## config.mk

```make
export PLATFORM = ihp-sg13g2
export DESIGN_NAME = bus_cycle_gen
export DESIGN_NICKNAME = d
export VERILOG_FILES = /design/src/rtl/bus_cycle_gen.sv
export SDC_FILE = /design/constraint.sdc
export NUM_CORES = 1
export LEC_CHECK = 0
export BUFFER_PORTS_ARGS = -buffer_cell sg13g2_buf_2
export CAP_MARGIN = 20
export CORE_AREA = 24 24 122 96
export DETAILED_ROUTE_END_ITERATION = 6
export DIE_AREA = 0 0 146 120
export PLACE_DENSITY = 0.95
export SKIP_LAST_GASP = 1
export SLEW_MARGIN = 40
export SYNTH_ARGS = -nofsm -noshare
export SYNTH_HDL_FRONTEND = slang
export SYNTH_SLANG_ARGS = --single-unit
```

## constraint.sdc

```tcl
create_clock -name clkAD -period 1.6 [get_ports clkAD]
set_input_delay 0.16 -clock clkAD [delete_from_list [all_inputs] [get_ports clkAD]]
set_output_delay 0.16 -clock clkAD [all_outputs]
set_load 0.005 [all_outputs]
```

## src/rtl/bus_cycle_gen.sv

```systemverilog
// rtl/bus_cycle_gen.sv - multiplexed address/data bus cycle generator for the external RTC
module bus_cycle_gen #(
  parameter int DATA_W   = 8,
  parameter int T_ADDR   = 2,
  parameter int T_GAP    = 2,
  parameter int T_STROBE = 4,
  parameter int T_REC    = 2,
  parameter int CNT_W    = 4
) (
  input  logic              clkAD,
  input  logic              resetAD,
  input  logic              start,
  input  logic              rw,
  input  logic [DATA_W-1:0] addr,
  input  logic [DATA_W-1:0] wdata,
  input  logic [DATA_W-1:0] bus_in,
  output logic [DATA_W-1:0] bus_out,
  output logic              dir,
  output logic              cs_n,
  output logic              rd_n,
  output logic              wr_n,
  output logic              ad,
  output logic              busy,
  output logic              done,
  output logic [DATA_W-1:0] rdata
);

  typedef enum logic [2:0] {IDLE, ADDR, GAP, DATA, REC} stateT;

  typedef struct packed {
    logic              csN;
    logic              rdN;
    logic              wrN;
    logic              adSel;
    logic              drive;
    logic [DATA_W-1:0] data;
  } pinsT;

  localparam logic [CNT_W-1:0] LAST_ADDR   = CNT_W'(T_ADDR - 1);
  localparam logic [CNT_W-1:0] LAST_GAP    = CNT_W'(T_GAP - 1);
  localparam logic [CNT_W-1:0] LAST_STROBE = CNT_W'(T_STROBE - 1);
  localparam logic [CNT_W-1:0] LAST_REC    = CNT_W'(T_REC - 1);

  stateT             state;
  logic [CNT_W-1:0]  phaseCnt;
  logic              isRead;
  logic [DATA_W-1:0] wdataLat;
  pinsT              pins;

  // Pad and strobe levels for a phase; IDLE yields the released-bus values.
  // During a write the data stays on the bus from GAP through REC for setup and hold.
  function automatic pinsT phasePins(input stateT s, input logic rd,
                                     input logic [DATA_W-1:0] a,
                                     input logic [DATA_W-1:0] w);
    pinsT p;
    p.csN   = 1'b1;
    p.rdN   = 1'b1;
    p.wrN   = 1'b1;
    p.adSel = 1'b1;
    p.drive = 1'b0;
    p.data  = '0;
    case (s)
      ADDR: begin
        p.csN   = 1'b0;
        p.wrN   = 1'b0;
        p.adSel = 1'b0;
        p.drive = 1'b1;
        p.data  = a;
      end
      GAP, REC: begin
        p.drive = !rd;
        p.data  = rd ? '0 : w;
      end
      DATA: begin
        p.csN   = 1'b0;
        p.rdN   = !rd;
        p.wrN   = rd;
        p.drive = !rd;
        p.data  = rd ? '0 : w;
      end
      default: ;
    endcase
    return p;
  endfunction

  assign cs_n    = pins.csN;
  assign rd_n    = pins.rdN;
  assign wr_n    = pins.wrN;
  assign ad      = pins.adSel;
  assign dir     = pins.drive;
  assign bus_out = pins.data;

  // Phase sequencer; pin levels are computed for the state being entered so every output is a flop.
  always_ff @(posedge clkAD) begin
    if (!resetAD) begin
      state    <= IDLE;
      phaseCnt <= '0;
      isRead   <= 1'b0;
      wdataLat <= '0;
      pins     <= phasePins(IDLE, 1'b0, '0, '0);
      busy     <= 1'b0;
      done     <= 1'b0;
      rdata    <= '0;
    end else begin
      done <= 1'b0;
      case (state)
        IDLE: begin
          if (start) begin
            isRead   <= rw;
            wdataLat <= wdata;
            state    <= ADDR;
            phaseCnt <= '0;
            pins     <= phasePins(ADDR, rw, addr, wdata);
            busy     <= 1'b1;
          end
        end
        ADDR: begin
          if (phaseCnt == LAST_ADDR) begin
            state    <= GAP;
            phaseCnt <= '0;
            pins     <= phasePins(GAP, isRead, '0, wdataLat);
          end else begin
            phaseCnt <= phaseCnt + 1'b1;
          end
        end
        GAP: begin
          if (phaseCnt == LAST_GAP) begin
            state    <= DATA;
            phaseCnt <= '0;
            pins     <= phasePins(DATA, isRead, '0, wdataLat);
          end else begin
            phaseCnt <= phaseCnt + 1'b1;
          end
        end
        DATA: begin
          if (phaseCnt == LAST_STROBE) begin
            state    <= REC;
            phaseCnt <= '0;
            pins     <= phasePins(REC, isRead, '0, wdataLat);
            if (isRead) begin
              rdata <= bus_in;
            end
          end else begin
            phaseCnt <= phaseCnt + 1'b1;
          end
        end
        REC: begin
          if (phaseCnt == LAST_REC) begin
            state    <= IDLE;
            phaseCnt <= '0;
            pins     <= phasePins(IDLE, 1'b0, '0, '0);
            busy     <= 1'b0;
            done     <= 1'b1;
          end else begin
            phaseCnt <= phaseCnt + 1'b1;
          end
        end
        default: begin
          state    <= IDLE;
          phaseCnt <= '0;
          pins     <= phasePins(IDLE, 1'b0, '0, '0);
          busy     <= 1'b0;
        end
      endcase
    end
  end

endmodule
```

==> results.md, run 1 <==
* Buffers added on ports at 50
* Dominant cells by area after synthesis: dfrbpq_1 (50%), mux2_1 (14%), and2_1 (7.1%)
* WP data required at 1710 ps
* Final Worst Setup Slack at around 190 ps
* Buf/Inv on CP at 2
* # Post-CTS Setup Buffers at 0
* Most used standard cell by instance count after synthesis: dfrbpq_1
* Root Buffer: buf_4
* FMAX at 0.707 GHz
* Clock Path Buffers at 2
* Worst EP arrival at 1530 ps
* Largest net degree at the start of global routing at 9
* Rows at 18
* Antenna diode count at 0
* Int Pwr at between 2 and 2.5 mW
* Setup TNS at 0 ps
* Psw at 742 µW
* CP Capture Type: register
* Sequential area share after synthesis at between 50% and 60%
* Net Sw Frac at between 20% and 30%
* CTS resizes at 0
* Fin. Hold Viols at 0
* Final Max Slew Viols at 0
* Hold path depth at 3
* PD cells at around 660 nW/µm²
* Initial antenna violation count at 0
* Area grow syn2layout at 20.7%
* Max-fanout violation count at 0
* Crit-path slowest cell: buf_1
* GP Congestion at roughly 0.51
* Clk network pwr share at 13.8%
* Layout cell share with drive strength beyond 1 at 21.5%
* I/O pin count at just over 50
* Vias/cell at 5.36
* Hold Path Class: in2reg
* Worst R2R Path Depth at 6
* Ys flop type: dfrbpq_1
* Die area at around 18000 µm²
* RSZ-0062 raised after global routing: false
* Total grt overflow at 0
* Pre-CTS WS at 222 ps
* Sequential Power Share at 55.6%
* LEAKAGE at roughly 150 nW
* Cell Chain, Critical Path: buf_1, nor2_2, nand3_1, buf_1, mux2_1, and2_1
* DRT Wirelength at 7500 µm
* Hpwl dp at 6210 µm
* Status: completed
* CP most frequent cell: buf_1
* Initial Utilization at 57.2%
* Vias at about 1600
* Worst slew margin at 90.7%
* Mean routed wirelength per cell at 24.4 µm
* Crit path max fanout at 8
* GRT Resource Usage Total at 6.11%
* Die outline width at between 100 and 150 µm
* Core area at 6660 µm²
* Tap cells at 0
* CTS buffer count at 9
* Final Skew at 10.1 ps
* Synth top area share at approximately 50%
* WHS Endpoint: wdataLat[5]
* Min cycle time layout at 1410 ps
* Reg clk slew, reported paths at 40 ps
* ANT nets after route at 0
* DR pass1 iterations at 4
* Max cap viols at 0
* CP max stage delay at 240 ps
* Cts hold-fix bufs at 0
* Crit start category: register
* Critical path class: reg2reg
* Synth unique cells at 30
* Avg Cell Area, Syn at around 19 µm²
* Sink Count at 39
* Die Ht at around 120 µm
* Worst-Margin Slew at roughly 230 ps
* First-pass GRT wire length at 11500 µm
* Worst-Skew Late Latency at 230 ps
* Commonest cells in the netlist: dfrbpq_1 (39), and2_1 (30), mux2_1 (30), nand2_1 (13), a21oi_1 (12)
* R2r startpoint: state[0]
* Top delay family on crit path: simple AND/OR/NAND/NOR gates
* Logic pwr share at 30.6%
* R2R Setup Slk at 190 ps
* Vias in the first global route at 1719
* Largest area contributor in the netlist: dfrbpq_1
* VDD IR-drop max at 7.49 mV
* Seq cells post-synth at 39
* DRC at 0
* Crit share post-route at 88.4%
* Reg-to-reg endpoint: wdataLat[2]
* YS warnings at 1
* TritonCTS clock tree: done
* Min-delay src: wdata[5]
* Post-Synthesis Cell Area at 3810 µm²
* Initial DRC Count at 79
* Depth of the CTS H-tree at 3
* Post-Synthesis Cells at 206
* Nets at 336
* Final setup vio count at 0
## through the flow
| step | hold slack [ps] | instances | util [%] | cell area [µm²] | power, mW |
|---|---|---|---|---|---|
| floorplan | 259 | 244 | - | 4090 | 2.44 |
| global placement | 320 | 297 | 67.1 | 4470 | 2.56 |
| detailed placement | 343 | 297 | 67.1 | 4470 | 2.62 |
| CTS | 181 | 307 | 69.1 | 4600 | 3.04 |
| global route | 166 | 307 | 69.1 | 4600 | 3.18 |
| finish | 191 | 307 | 69.1 | 4600 | 3.03 |
## cell families (layout without fill, tap and decap cells)
group | after synthesis | count (layout) | synth area share, %
muxes | 30 | 30 | 14.3
other | 1 | 39 | 0.190
buffers and inverters | 22 | 85 | 6.90
AOI/OAI and AO/OA | 26 | 26 | 6.75
DFF | 39 | 39 | 50.1
and+or+nand+nor | 86 | 86 | 21.0
xor gates and xnor gates | 2 | 2 | 0.761
## placed cells by master (no fill, tap or decap), types with 2 or more instances in the layout
master     n
a22oi_1    5
buf_1     18
buf_2     50
dfrbpq_1  39
nand2_1   13
a21o_1     2
buf_4      9
xnor2_1    2
tiehi     39
inv_1      6
and2_1    30
nand3_1    9
mux2_1    30
o21ai_1    6
a21oi_1   12
nor2b_1    4
nand2b_1   5
nor2b_2    2
nor2_1     6
nand4_1    2
nand3b_1  10
## layout make-up
type                            count  area [µm²]
Fill cell                         339        2060
Sequential cell                    39        1910
Multi-Input combinational cell    144        1630
Timing Repair Buffer               69         608
Tie cell                           39         283
Clock buffer                        9         131
Inverter                            6        34.5
Clock inverter                      1        5.44
## registers in the layout (all words and copies together) (netlist names), 3 cells and up
signal	cells
state	3
wdataLat	8
phaseCnt	4
bus_out	8
rdata	8
## power by group through the flow
stage,sequential [mW],clock [mW],combinational (mW)
after global routing,1.70,0.465,1.02
final,1.68,0.419,0.926
after CTS,1.68,0.427,0.927
after global placement,1.68,0,0.880
after detailed placement,1.70,0,0.921
after floorplan,1.66,0,0.780
## worst min-delay path, delay by kind of cell
family | cells | cell delay [ps]
mux | 1 | 100
simple gates | 1 | 70
buf+inv | 1 | 60
## how the worst max path moves through the flow
stage,from,endpoint,slack [ps],cells after the start
2_1_floorplan,state[1],bus_out[1],570,8
3_3_place_gp,state[0],wdataLat[3],340,6
3_5_place_dp,state[0],wdataLat[2],220,6
4_1_cts,state[0],wdataLat[2],200,6
5_1_grt,state[0],wdataLat[2],100,6
6_report,state[0],wdataLat[2],190,6
## routing by layer
metal / GRT usage [%] / vias up / wire length [µm]
Metal5: 0 / - / 2
Metal4: 0.0536 / 2 / 258
Metal3: 9.17 / 53 / 3110
Metal2: 16.2 / 699 / 4130
Metal1: - / 891 / -
No activity file was read; power rests on OpenSTA's default activity.
==> run 2: changes to the inputs <==
PLACE_DENSITY = 0.89   (was 0.95)
==> run 2 against run 1 <==
Compared with the run above:
- hold slack got worse by 9.7 ps
- setup slack improved by 110 ps
- cell area down 0.32%
- sequential power about the same
- first-iteration DRC count stayed put
- critical path depth is 1 higher
- wire length decreased by 6.4%
- clock skew is 6.5 ps lower
- core utilization shrank 0.22 points
- flip-flop and latch count stayed put
- maximum frequency is 8.7% higher
- die area is the same
==> results.md, run 2 (synthesized netlist as in run 1, its figures left out) <==
* Status: completed
* Depth of the CTS H-tree at 3
* I/O pin count at 51
* Critical path class: reg2reg
* Largest net degree at the start of global routing at 9
* R2R Setup Slk at around 300 ps
* Crit start category: register
* First-pass GRT wire length at ~11000 µm
* Area grow syn2layout at 20.4%
* Worst R2R Path Depth at 7
* Final Power at 3.00 mW
* Design Area, Final at 4590 µm²
* Hold Path Class: in2reg
* Vias at between 1500 and 2000
* Initial antenna violation count at 0
* Setup TNS at 0 ps
* Sink Count at 39
* Min cycle time layout at 1300 ps
* Die area at about 18000 µm²
* Die outline width at 146 µm
* Worst-Skew Late Latency at 220 ps
* Vias in the first global route at 1728
* Commonest cells after routing, fill and taps aside: buf_2 (50), dfrbpq_1 (39), tiehi (39)
* GRT Resource Usage Total at 5.69%
* Cts hold-fix bufs at 0
* Vias/cell at between 5 and 6
* CP Capture Type: register
* Commonest non-fill, non-tap cell in the layout: buf_2
* RSZ-0062 raised after global routing: false
* Placed standard-cell area at 4450 µm²
* FMAX at 0.768 GHz
* Filler cells at between 300 and 400
* Final Max Slew Viols at 0
* Final Skew at roughly 3.6 ps
* Rows at 18
* Worst-Margin Slew at 237 ps
* TritonCTS clock tree: done
* R2r startpoint: state[2]
* Max-fanout violation count at 0
* Reg-to-reg endpoint: rd_n
* ANT nets after route at 0
* Reg clk slew, reported paths at 40 ps
* Max cap viols at 0
* LEAKAGE at approximately 150 nW
* DRT Wirelength at 7020 µm
* Fin. Hold Viols at 0
* CTS buffer count at 9
* WP data required at 1700 ps
* Final setup vio count at 0
* Clock Path Buffers at 2
* DRC at 0
* Layout cell share with drive strength beyond 1 at 21.6%
* Hpwl dp at ~5800 µm
* Crit share post-route at 81.3%
* Min-delay src: resetAD
* Worst EP arrival at roughly 1400 ps
* GP Congestion at 0.499
* Nets at 334
* Crit path max fanout at 8
* WHS Endpoint: done
* CTS resizes at 0
* PD cells at between 600 and 700 nW/µm²
* DR pass1 iterations at 4
* Initial Utilization at 57.2%
* Initial DRC Count at 79
* Hold path depth at 3
* Tap cells at 0
* Die Ht at 120 µm
* Buffers added on ports at 50
* Root Buffer: buf_4
* VDD IR-drop max at 6.26 mV
* Core area at around 6700 µm²
* Total grt overflow at 0
* Mean routed wirelength per cell at 23.0 µm
* # Post-CTS Setup Buffers at 0
* Antenna diode count at 0
* Worst slew margin at 90.5%
## run 2: how the worst max path moves through the flow
stage	start	end	slack, ps
floorplan	state[1]	bus_out[1]	570
global placement	state[2]	cs_n	360
detailed placement	state[2]	cs_n	340
CTS	state[2]	rd_n	310
global route	state[2]	rd_n	200
finish	state[2]	rd_n	300
## run 2: critical path, cell delays in order (launching register included)
cell and delay [ps]:
dfrbpq_1 260, buf_1 190, inv_1 100, nand3_1 70, a21oi_2 70, nor2b_2 190, buf_8 150, mux2_1 160
## run 2: metrics by stage
stage	cells	setup slack, ps	hold WS (ps)	util [%]
after floorplan	244	573	259	-
after global placement	295	356	301	66.9
after detailed placement	295	337	322	66.9
after CTS	305	310	179	68.9
after global routing	305	203	178	68.9
final	305	299	182	68.9
## run 2: final cells by class
class	instances	area, µm²	area share, %
clock inverter	1	5.44	0.119
tie	39	283	6.17
inverter	6	34.5	0.751
multi-input combinational	144	1630	35.6
sequential	39	1910	41.6
clock buffer	9	131	2.85
timing repair buffer	67	593	12.9
## run 2: report_power, final
part,switching [mW],internal (mW),total [mW]
Clock,0.207,0.208,0.415
Combinational,0.414,0.485,0.899
Sequential,0.0957,1.59,1.69
Total,0.717,2.28,3.00
## run 2: per-layer routing
layer / up-vias / wire length (µm) / GRT usage [%]
Metal4: 0 / 191 / 0
Metal3: 34 / 3150 / 9.23
Metal2: 676 / 3670 / 14.2
Metal1: 881 / - / -
Metal5: - / 0 / 0
==> run 3: changes to the inputs <==
ABC_AREA = 1   (was default)
CORE_AREA = 24 24 123 97   (was 24 24 122 96)
DIE_AREA = 0 0 147 121   (was 0 0 146 120)
PLACE_DENSITY = 0.84   (was 0.89)
clock period = 1.2 ns   (was 1.6 ns; I/O delays follow)
==> run 3 against run 2 <==
Compared with the run above:
- combinational power grew 100%
- synthesized cell count grew 18%
- hold slack lost 87 ps
- setup slack lost 260 ps
- cell count grew 18%
- via count grew 17%
- register-to-register slack lost 260 ps
- clock skew grew 1.7 ps
- sequential share of layout area shrank 0.14 points
- cell area grew 0.63%
- synthesized area shrank 5.2%
- first-iteration DRC count grew 110%
- highest routed layer unchanged
==> results.md, run 3 <==
* Crit start category: register
* Final setup vio count at 0
* Post-Synthesis Cell Area at 3610 µm²
* GRT Resource Usage Total at 6.17%
* Commonest non-fill, non-tap cell in the layout: buf_2
* Die outline width at ~150 µm
* Status: completed
* Vias at ~1900
* WHS Endpoint: isRead
* DRC at 0
* Largest area contributor in the netlist: dfrbpq_1
* TritonCTS clock tree: done
* Worst R2R Path Depth at 9
* Final Max Slew Viols at 0
* Mean routed wirelength per cell at between 20 and 25 µm
* Dominant cells by area after synthesis: dfrbpq_1 (53%), nand2_1 (5.8%), a21oi_1 (5.5%)
* CTS buffer count at 9
* Design Area, Final at 4620 µm²
* Cts hold-fix bufs at 0
* Hold path depth at 3
* Layout cell share with drive strength beyond 1 at 22.5%
* Sink Count at 39
* Synth top area share at 52.9%
* Min-delay src: rw
* Critical path class: reg2reg
* PD cells at 1010 nW/µm²
* GP Congestion at 0.519
* Metal3 wire length at 3430 µm
* Max cap viols at 0
* Die area at 17800 µm²
* First-pass GRT wire length at 11900 µm
* Initial Utilization at between 50% and 60%
* Pre-CTS WS at roughly 48 ps
* DRT Metal2 WL at 4020 µm
* Placed standard-cell area at 4400 µm²
* WP data required at about 1300 ps
* Avg Cell Area, Syn at about 15 µm²
* Reg-to-reg endpoint: dir
* Worst-Margin Slew at 202 ps
* Sequential area share after synthesis at 52.9%
* Synth unique cells at 20
* Most used standard cell by instance count after synthesis: dfrbpq_1
* Rows at 18
* Crit path max fanout at 6
* Buffers added on ports at 50
* Final Worst Setup Slack at 43.1 ps
* Initial antenna violation count at 0
* Root Buffer: buf_4
* Hold Path Class: in2reg
* Depth of the CTS H-tree at 3
* I/O pin count at 51
* Worst slew margin at between 90 and 100%
* Tap cells at 0
* DRT Wirelength at 7680 µm
* Core area at between 6000 and 7000 µm²
* Nets at ~390
* FMAX at 0.864 GHz
* R2r startpoint: phaseCnt[0]
* DR pass1 iterations at 4
* VDD IR-drop max at 9.53 mV
* Final Skew at approximately 5.3 ps
* Setup TNS at 0 ps
* Area grow syn2layout at 27.8%
* Commonest cells in the netlist: dfrbpq_1 (39), nand2_1 (29), inv_1 (25), a21oi_1 (22), nand3_1 (22)
* Total grt overflow at 0
* Vias/cell at a little over 5
* Vias in the first global route at ~1900
* Max-fanout violation count at 0
* ANT nets after route at 0
* LEAKAGE at 154 nW
* Largest net degree at the start of global routing at 9
* Worst-Skew Late Latency at roughly 220 ps
* Clock Path Buffers at 2
* Ys flop type: dfrbpq_1
* RSZ-0062 raised after global routing: true
* Worst EP arrival at 1270 ps
* Fin. Hold Viols at 0
* Crit share post-route at 96.4%
* Antenna diode count at 0
* Commonest cells after routing, fill and taps aside: buf_2 (58), tiehi (39), dfrbpq_1 (36)
* Min cycle time layout at 1160 ps
* CP Capture Type: register
* DR WL Metal4 at 227 µm
* Seq cells post-synth at 39
* YS warnings at 1
* R2R Setup Slk at ~43 ps
* Hpwl dp at 6230 µm
* Post-Synthesis Cells at 244
* Reg clk slew, reported paths at 40 ps
* Die Ht at 121 µm
* Filler cells at roughly 350
* Initial DRC Count at 169
run 3: metrics by stage:
| stage | hold slack, ps | power (mW) | util (%) | instances |
|---|---|---|---|---|
| 2_1_floorplan | 259 | 3.52 | - | 282 |
| 3_3_place_gp | 275 | 3.94 | 65.4 | 343 |
| 3_5_place_dp | 282 | 4.01 | 65.4 | 343 |
| 4_1_cts | 85.6 | 4.57 | 67.4 | 353 |
| 5_1_grt | 80.4 | 5.01 | 68.7 | 360 |
| 6_report | 95.2 | 4.68 | 68.7 | 360 |
run 3: worst max path at each step:
stage,start,end,slack (ps),depth (start not counted)
6_report,phaseCnt[0],dir,40,9
5_1_grt,phaseCnt[0],dir,-60,9
4_1_cts,state[0],dir,30,9
3_5_place_dp,state[0],dir,50,9
3_3_place_gp,state[1],state[2],120,9
2_1_floorplan,phaseCnt[0],bus_out[4],240,8
run 3: repair_timing:
action | in CTS | in global routing
resized for setup | 0 | 11
setup buffers | 0 | 7
setup endpoints to repair | 0 | 20
hold endpoints to repair | 0 | 0
run 3: power by group:
group	total (mW)	internal, mW	switching (mW)
clock network	0.553	0.277	0.276
logic	1.80	0.807	0.995
registers	2.33	2.21	0.119
run 3: kinds of logic (layout without fill, tap and decap cells):
| group | Yosys count | count (layout) | share of synthesized area [%] |
|---|---|---|---|
| AND/OR/NAND/NOR | 124 | 124 | 29.3 |
| AO/OA/AOI/OAI | 40 | 40 | 10.0 |
| buffers and inverters | 40 | 118 | 7.58 |
| flip-flops | 39 | 39 | 52.9 |
| other | 1 | 39 | 0.201 |
run 3: routing by layer:
| layer | global-route usage [%] | share of wire, % | vias to the layer above |
|---|---|---|---|
| Metal5 | 0 | 0 | - |
| Metal4 | 0.186 | 3.0 | 0 |
| Metal3 | 10.2 | 45 | 45 |
| Metal2 | 14.9 | 52 | 799 |
| Metal1 | - | - | 1010 |
run 3: critical path, stage by stage (launching register included):
cell and delay, ps:
dfrbpq_1 230, nand2_1 100, nor2_2 90, nor2_1 60, nor2_2 80, buf_1 140
buf_2 130, nand3_1 110, nand2_1 60, nor2b_1 40
run 3: cell type report:
type | instances | area [µm²] | area share (%)
multi-input cells | 164 | 1430 | 31.0
clock inverters | 1 | 5.44 | 0.118
clock buffers | 9 | 131 | 2.83
inverters | 27 | 154 | 3.34
repair buffers | 81 | 700 | 15.2
flip-flops and latches | 39 | 1920 | 41.5
tie cells | 39 | 283 | 6.13
